==> src/rtl/row_writer.sv <==
// Streams a packed row word as ASCII binary text:
// fields separated by spaces, row ended by a newline.
module row_writer #(
  parameter int FIELD_WIDTH = 8,
  parameter int NUM_FIELDS  = 4,
  parameter int COUNT_WIDTH = 16
) (
  input  logic                              clk,
  input  logic                              rst,
  input  logic                              in_valid,
  output logic                              in_ready,
  input  logic [NUM_FIELDS*FIELD_WIDTH-1:0] in_data,
  output logic                              out_valid,
  input  logic                              out_ready,
  output logic [7:0]                        out_byte,
  output logic                              busy,
  output logic [COUNT_WIDTH-1:0]            rows_done
);

  localparam int W  = NUM_FIELDS * FIELD_WIDTH;
  localparam int BW = (FIELD_WIDTH > 1) ? $clog2(FIELD_WIDTH) : 1;
  localparam int FW = (NUM_FIELDS > 1) ? $clog2(NUM_FIELDS) : 1;
  localparam logic [BW-1:0] LAST_BIT = BW'(FIELD_WIDTH - 1);
  localparam logic [FW-1:0] LAST_FLD = FW'(NUM_FIELDS - 1);

  typedef enum logic [1:0] {
    IDLE,
    BIT,
    SEP,
    EOL
  } state_t;

  state_t                 state_q, state_d;
  logic [W-1:0]           sr_q, sr_d;
  logic [BW-1:0]          bit_q, bit_d;
  logic [FW-1:0]          fld_q, fld_d;
  logic [7:0]             byte_q, byte_d;
  logic [COUNT_WIDTH-1:0] rows_q, rows_d;
  logic                   hs;

  assign in_ready  = (state_q == IDLE);
  assign out_valid = (state_q != IDLE);
  assign busy      = (state_q != IDLE);
  assign out_byte  = byte_q;
  assign rows_done = rows_q;
  assign hs        = out_valid && out_ready;

  always_ff @(posedge clk or posedge rst) begin
    if (rst) begin
      state_q <= IDLE;
      sr_q    <= '0;
      bit_q   <= '0;
      fld_q   <= '0;
      byte_q  <= 8'h00;
      rows_q  <= '0;
    end else begin
      state_q <= state_d;
      sr_q    <= sr_d;
      bit_q   <= bit_d;
      fld_q   <= fld_d;
      byte_q  <= byte_d;
      rows_q  <= rows_d;
    end
  end

  // byte_d is the byte presented while in state_d, so
  // out_byte comes straight from a register.
  always_comb begin
    state_d = state_q;
    sr_d    = sr_q;
    bit_d   = bit_q;
    fld_d   = fld_q;
    byte_d  = byte_q;
    rows_d  = rows_q;
    unique case (state_q)
      IDLE: begin
        if (in_valid) begin
          state_d = BIT;
          sr_d    = in_data;
          bit_d   = '0;
          fld_d   = '0;
          byte_d  = {7'h18, in_data[W-1]};
        end
      end
      BIT: begin
        if (hs) begin
          sr_d = sr_q << 1;
          if (bit_q == LAST_BIT) begin
            bit_d = '0;
            if (fld_q == LAST_FLD) begin
              state_d = EOL;
              byte_d  = 8'h0A;
            end else begin
              state_d = SEP;
              byte_d  = 8'h20;
            end
          end else begin
            bit_d  = bit_q + BW'(1);
            byte_d = {7'h18, sr_d[W-1]};
          end
        end
      end
      SEP: begin
        if (hs) begin
          state_d = BIT;
          fld_d   = fld_q + FW'(1);
          bit_d   = '0;
          byte_d  = {7'h18, sr_q[W-1]};
        end
      end
      EOL: begin
        if (hs) begin
          state_d = IDLE;
          rows_d  = rows_q + COUNT_WIDTH'(1);
          byte_d  = 8'h00;
        end
      end
    endcase
  end

endmodule

==> config.mk <==
export PLATFORM = ihp-sg13g2
export DESIGN_NAME = row_writer
export DESIGN_NICKNAME = d
export VERILOG_FILES = /design/src/rtl/row_writer.sv
export SDC_FILE = /design/constraint.sdc
export NUM_CORES = 1
export LEC_CHECK = 0
export BUFFER_PORTS_ARGS = -buffer_cell sg13g2_buf_4
export CORE_MARGIN = 35
export CORE_UTILIZATION = 30
export CTS_BUF_LIST = sg13g2_buf_16
export DETAILED_ROUTE_END_ITERATION = 10
export SLEW_MARGIN = 20
export SYNTH_ARGS = -nofsm -noshare
export SYNTH_HDL_FRONTEND = slang
export SYNTH_SLANG_ARGS = --single-unit
==> constraint.sdc <==
create_clock -name clk -period 4.6 [get_ports clk]
set_input_delay 0.92 -clock clk [delete_from_list [all_inputs] [get_ports clk]]
set_output_delay 0.92 -clock clk [all_outputs]
set_load 0.02 [all_outputs]
==> key figures, run 1 <==
Yosys
  – Ys Warns: 1
  – Largest area contributor in the netlist: dfrbpq_1
  – Synth top area cells: dfrbpq_1 55%, o21ai_1 6.6%, nand2_1 6.0%
  – XOR/XNOR share of the synthesized area: about 4.4%
  – Post-Syn Instances: 313
  – Area of the mapped netlist: 5233 um2
  – Multiplexer share of the synthesized area: 1.734%
  – Main flop type after synthesis: dfrbpq_1
  – Syn Area/Cell: 16.72 um2
  – Synth top area share: a little under three fifths
  – Compound-Gate Fraction of Synth Area: 14.15%
  – Post-synthesis sequential area ratio: 55.24%
  – Main combinational cell family by area after synthesis: simple AND/OR/NAND/NOR gates
  – Synthesized flop and latch total: 59
  – Cell variety after synth: 27
  – Post-synthesis simple-gate area fraction: 19.35%

Routing
  – Routed wire length: 10,280 um
  – Drt via density: 5.599
  – Initial DRC Count: 118
  – DR pass1 iterations: 4
  – Remaining DRCs: 0
  – DR WL/cell: approximately 25 um
  – Number of nets with antenna violations after routing: 0
  – Via count: 2,273

Status
  – Failing checks: fanout limit
  – Outcome: finished, violations left

Power
  – Sequential Power Share: between 40% and 50%
  – Worst VDD drop: 3615 uV
  – Switching part of the total: between 20 and 25%
  – Internal Power: 1.583 mW
  – Combinational power share: 17.7%
  – Leak pwr: 679.8 nW
  – Power share of the clock group: between 30% and 40%
  – Switch Pwr: 0.4501 mW
  – PD cells: 292.3 nW/um2

Cells and area
  – Area delta synth->final: 32.94%
  – Fill cells: approximately 1,000
  – Fin cells: 406
  – Share of cells above drive strength 1: about a fifth
  – Ant diodes: 0
  – Nets: 439

Timing
  – Setup violators final: 0
  – Fmax: 487.1 MHz
  – Final Hold Vio Count: 0
  – Period utilization: 44.63%
  – Setup tns final: 0 ns
  – RSZ-0062 raised after global routing: no
  – Final clock skew: 0.01065 ns
  – Rel. slew slack: roughly nine tenths
  – Worst hold slack: 0.2799 ns
  – Fin. max-slew vios: 0
  – Max-fanout violation count: 1
  – Min Tclk post-route: 2.053 ns
  – Slew @ Worst Pin: roughly 0.28 ns

Global route
  – Vias in the first global route: 2,408
  – Initial antenna violation count: 0
  – Global-route wire length before repair: 16,090 um
  – Largest net degree at the start of global routing: 17
  – Total track usage: 3.533%
  – Grt ovf: 0

Setup path
  – Worst Setup Start Kind: input port
  – Setup CP Type: in2reg
  – Critical path peak fanout: 7
  – Worst EP arrival: 2.14 ns
  – Crit-path slowest cell: a21o_1
  – Crit end category: flop
  – Critical Path RT: between 4 and 5 ns
  – Worst path cell trace: buf_4 > nand2_2 > a21o_1 > buf_1 > buf_1 > buf_1 > buf_1 > buf_1 > nand2_1 > o21ai_1
  – Crit path top cell by count: buf_1
  – CP peak stage delay: 0.17 ns

Clock tree
  – Postcts setup bufs: 0
  – Clock Latency Late Sink: about 0.22 ns
  – Num CTS Buffers: 17
  – H-tree levels: 4
  – Clk root buf: buf_16
  – CTS hold repair buffers: 0
  – Clock transition at the registers of the reported paths: 0.02 ns
  – CTS tree: built
  – Clock Sinks: 59
  – Max Root-Sink Buffers: 2
  – Post_cts resized: 0

Floorplan
  – Ports: 63
  – DIE HEIGHT: 202.1 um
  – Rows: 34
  – Initial core utilization: 30.84%
  – N_taps: 0
  – Die Area: 40,830 um2
  – Core box area: between 15,000 and 20,000 um2
  – Die span in x: 202.1 um

Flow run
  – Maxcap violations: 0

Place
  – Final GP Congestion: 0.5096
  – Post-Place Cells: 384
  – Port bufs: 59
  – Post-DP HPWL: 8400 um

Hold path
  – HP Class: reg2reg
[kinds of logic (layout without fill, tap and decap cells)]
| group | Yosys count | after routing |
|---|---|---|
| AO/OA/AOI/OAI | 79 | 79 |
| XOR/XNOR | 16 | 16 |
| buffers and inverters | 36 | 127 |
| flip-flops | 59 | 59 |
| multiplexers | 5 | 5 |
| other | 1 | 3 |
| AND/OR/NAND/NOR | 117 | 117 |
[layout make-up]
| cell class | count | area, um2 | area share (%) |
|---|---|---|---|
| tie cells | 3 | 21.77 | 0.3130 |
| repair buffers | 94 | 1110 | 15.96 |
| flip-flops and latches | 59 | 2890 | 41.55 |
| clock buffers | 17 | 771.1 | 11.09 |
| inverters | 11 | 59.88 | 0.8607 |
| multi-input cells | 217 | 2076 | 29.84 |
| clock inverters | 5 | 27.22 | 0.3912 |
[Yosys cell counts (2+ instances only)]
master	count
a21o_1	2
a21oi_1	34
a221oi_1	2
a22oi_1	3
and2_1	2
and3_1	2
buf_1	23
dfrbpq_1	59
inv_1	11
mux2_1	5
nand2_1	43
nand2b_1	7
nand3_1	12
nand4_1	6
nor2_1	5
nor2b_1	33
nor3_1	2
o21ai_1	38
or2_1	2
xnor2_1	12
xor2_1	4
[sequential cells by signal (all words and copies together) (netlist names)]
register and cells:
sr_q 32, rows_done 16, out_byte 4, bit_q 3
fld_q 2, state_q 2
[per-layer routing]
metal / wire length (um) / up-vias / global-route usage (%)
Metal5: 0 / - / 0
Metal4: 103 / 0 / 0
Metal3: 4651 / 22 / 5.879
Metal2: 5527 / 969 / 8.517
Metal1: - / 1282 / -
[layout by cell type, fill, tap and decap left out, drive strengths merged]
cell and n:
nand2b 7, xnor2 12, nor2b 33, or2 2, nand2 44, a21oi 34, and3 2, a22oi 3
buf 111, o21ai 38, xor2 4, nor4 1, a21o 2, and4 1, tielo 3, and2 2
nand3 12, dfrbpq 59, nor3 2, mux2 5, nor2 5, inv 16, a221oi 2, nand4 6
[critical path, delay by kind of cell]
family	cells	cell delay, ns
buffers and inverters	6	0.85
AO/OA/AOI/OAI	2	0.21
AND/OR/NAND/NOR	2	0.15
[worst paths after layout]
path / depth (start not counted) / slack (ns) / end / startpoint
worst max-delay path: 10 / 2.55 / sr_q[19] / out_ready
worst min-delay path: 2 / 0.28 / sr_q[28] / sr_q[28]
worst max register to register: 10 / 2.95 / sr_q[19] / state_q[0]
worst min register to register: 2 / 0.28 / sr_q[28] / sr_q[28]
max in group asynchronous: 5 / 2.80 / sr_q[10] / rst
min in group asynchronous: 2 / 1.04 / rows_done[6] / rst
[power by group through the flow]
stage	sequential, mW	combinational [mW]	clock (mW)
2_1_floorplan	0.950	0.240	0
3_3_place_gp	0.953	0.357	0
3_5_place_dp	0.955	0.368	0
4_1_cts	0.952	0.366	0.731
5_1_grt	0.962	0.409	0.756
6_report	0.950	0.360	0.723
[through the flow]
| stage | cell area [um2] | setup WS [ns] | total power [mW] | utilization [%] |
|---|---|---|---|---|
| final | 6956 | 2.547 | 2.033 | 41.01 |
| after global placement | 6158 | 2.392 | 1.310 | 36.30 |
| after global routing | 6956 | 2.417 | 2.128 | 41.01 |
| after floorplan | 5247 | 2.437 | 1.190 | - |
| after detailed placement | 6158 | 2.310 | 1.322 | 36.30 |
| after CTS | 6956 | 2.554 | 2.050 | 41.01 |
Power figures use the tool's default switching activity.
==> inputs of run 2 (changes only) <==
- clock period: 4.6 -> 1.7 ns (I/O delays scaled with it)
==> key figures, run 2 (synthesized netlist as in run 1, its figures left out) <==
Global route
  – Largest net degree at the start of global routing: 17
  – Vias in the first global route: 2,466
  – Global-route wire length before repair: 16,960 um
  – Grt ovf: 0
  – Initial antenna violation count: 0
  – Total track usage: 3.740%

Power
  – Switch Pwr: 1.279 mW
  – Worst VDD drop: between 7000 and 8000 uV
  – Leak pwr: just under 700 nW
  – Sequential Power Share: roughly 46%
  – Internal Power: between 4 and 5 mW
  – Power share of the clock group: between 30% and 40%
  – Combinational power share: 19.0%
  – PD cells: 795.0 nW/um2
  – Final Power: between 5 and 6 mW
  – Switching part of the total: a little under a quarter

Cells and area
  – Share of cells above drive strength 1: 21.79%
  – Nets: 446
  – Area delta synth->final: 35.54%
  – Multi-input logic area: 2076 um2
  – Max reg flops: 32
  – Commonest non-fill, non-tap cell in the layout: buf_4
  – FF+latch area: 2890 um2
  – Final std cell area, no fill: 7092 um2
  – Top reg by flops: sr_q
  – Fill cells: 1,029
  – Ant diodes: 0
  – Commonest cells after routing, fill and taps aside: 60 x buf_4, 59 x dfrbpq_1, 43 x nand2_1

Routing
  – Initial DRC Count: 119
  – Drt via density: 5.719
  – Metal4 WL: 112 um
  – Via count: 2,362
  – Number of nets with antenna violations after routing: 0
  – Remaining DRCs: 0
  – DR pass1 iterations: 4
  – WL Metal2: 6033 um
  – DR WL/cell: roughly 27 um
  – Routed wire length: 11,080 um
  – Routed wl Metal3: 4932 um

Place
  – Port bufs: 59
  – Final GP Congestion: 0.5095
  – Placed Area: 6294 um2
  – Post-DP HPWL: 8756 um

Timing
  – Rel. slew slack: between 90% and 100%
  – Setup violators final: 0
  – Slew @ Worst Pin: 0.2443 ns
  – Max-fanout violation count: 1
  – Fin. max-slew vios: 0
  – RSZ-0062 raised after global routing: no
  – Final Hold Vio Count: 0
  – Setup tns final: 0 ns
  – Min Tclk post-route: roughly 1.3 ns
  – Period utilization: 75.71%
  – Fmax: 777.0 MHz
  – Final clock skew: 0.01073 ns

Clock tree
  – Postcts setup bufs: 0
  – Max Root-Sink Buffers: 2
  – Num CTS Buffers: 17
  – H-tree levels: 4
  – CTS hold repair buffers: 0
  – Clk root buf: buf_16
  – Clock Latency Late Sink: 0.22 ns
  – Clock transition at the registers of the reported paths: 0.02 ns
  – Post_cts resized: 0
  – Clock Sinks: between 50 and 60
  – CTS tree: built

Floorplan
  – Initial core utilization: 30.84%
  – Ports: 63
  – Die span in x: 202.1 um
  – Rows: 34
  – Die Area: 40,830 um2
  – Core box area: 16,960 um2
  – DIE HEIGHT: just over 200 um
  – N_taps: 0

Setup path
  – Setup CP Type: reg2out
  – WP buf/inv: 3
  – Crit-path slowest cell: dfrbpq_1
  – Critical Path RT: 1.36 ns
  – Crit end category: output pin
  – Top Family by Delay on Critical Path: buffers and inverters
  – Critical path peak fanout: 7
  – CP peak stage delay: 0.22 ns
  – Worst EP arrival: around 0.95 ns
  – Worst Setup Start Kind: flop
  – Worst path cell trace: buf_1 > nor2_1 > inv_1 > buf_4

Status
  – Failing checks: fanout limit
  – Outcome: finished, violations left

Flow run
  – Maxcap violations: 0

Hold path
  – HP Class: reg2reg
==> run 2: power groups by stage <==
stage / clock network (mW) / logic, mW / registers [mW]
global route: 2.09 / 1.20 / 2.61
detailed placement: 0 / 1.08 / 2.59
finish: 1.99 / 1.07 / 2.58
CTS: 2.02 / 1.08 / 2.58
floorplan: 0 / 0.650 / 2.57
global placement: 0 / 1.05 / 2.58
==> run 2: worst paths after layout <==
check | start | endpoint | slack [ns] | cells after the start
hold reg to reg | sr_q[10] | sr_q[10] | 0.28 | 2
max in group asynchronous | rst | sr_q[2] | 0.85 | 4
setup reg to reg | rows_done[1] | rows_done[9] | 0.47 | 5
hold / removal | sr_q[10] | sr_q[10] | 0.28 | 2
min in group asynchronous | rst | rows_done[5] | 0.42 | 2
setup / recovery | state_q[0] | busy | 0.41 | 4
==> run 2: cell type report <==
cell class | count | area share, %
flip-flops and latches | 59 | 40.75
multi-input cells | 217 | 29.27
repair buffers | 101 | 17.57
clock buffers | 17 | 10.87
inverters | 11 | 0.8442
clock inverters | 5 | 0.3837
tie cells | 3 | 0.3070
==> run 2: worst min-delay path, stage by stage, from the launching register on <==
cell	delay, ns
dfrbpq_1	0.17
nand2_1	0.04
o21ai_1	0.04
==> run 2: layer usage <==
| layer | vias to the layer above | share of wire, % | global-route usage, % |
|---|---|---|---|
| Metal3 | 19 | 45 | 6.012 |
| Metal1 | 1289 | - | - |
| Metal2 | 1054 | 54 | 9.283 |
| Metal4 | 0 | 1.0 | 0 |
| Metal5 | - | 0 | 0 |
==> run 2: metrics by stage <==
stage	setup WS [ns]	cells	hold WS (ns)	util, %
2_1_floorplan	0.1173	315	0.2609	-
3_3_place_gp	0.3792	391	0.2726	37.10
3_5_place_dp	0.3354	391	0.2775	37.10
4_1_cts	0.4016	413	0.2846	41.81
5_1_grt	0.3363	413	0.2944	41.81
6_report	0.4130	413	0.2817	41.81
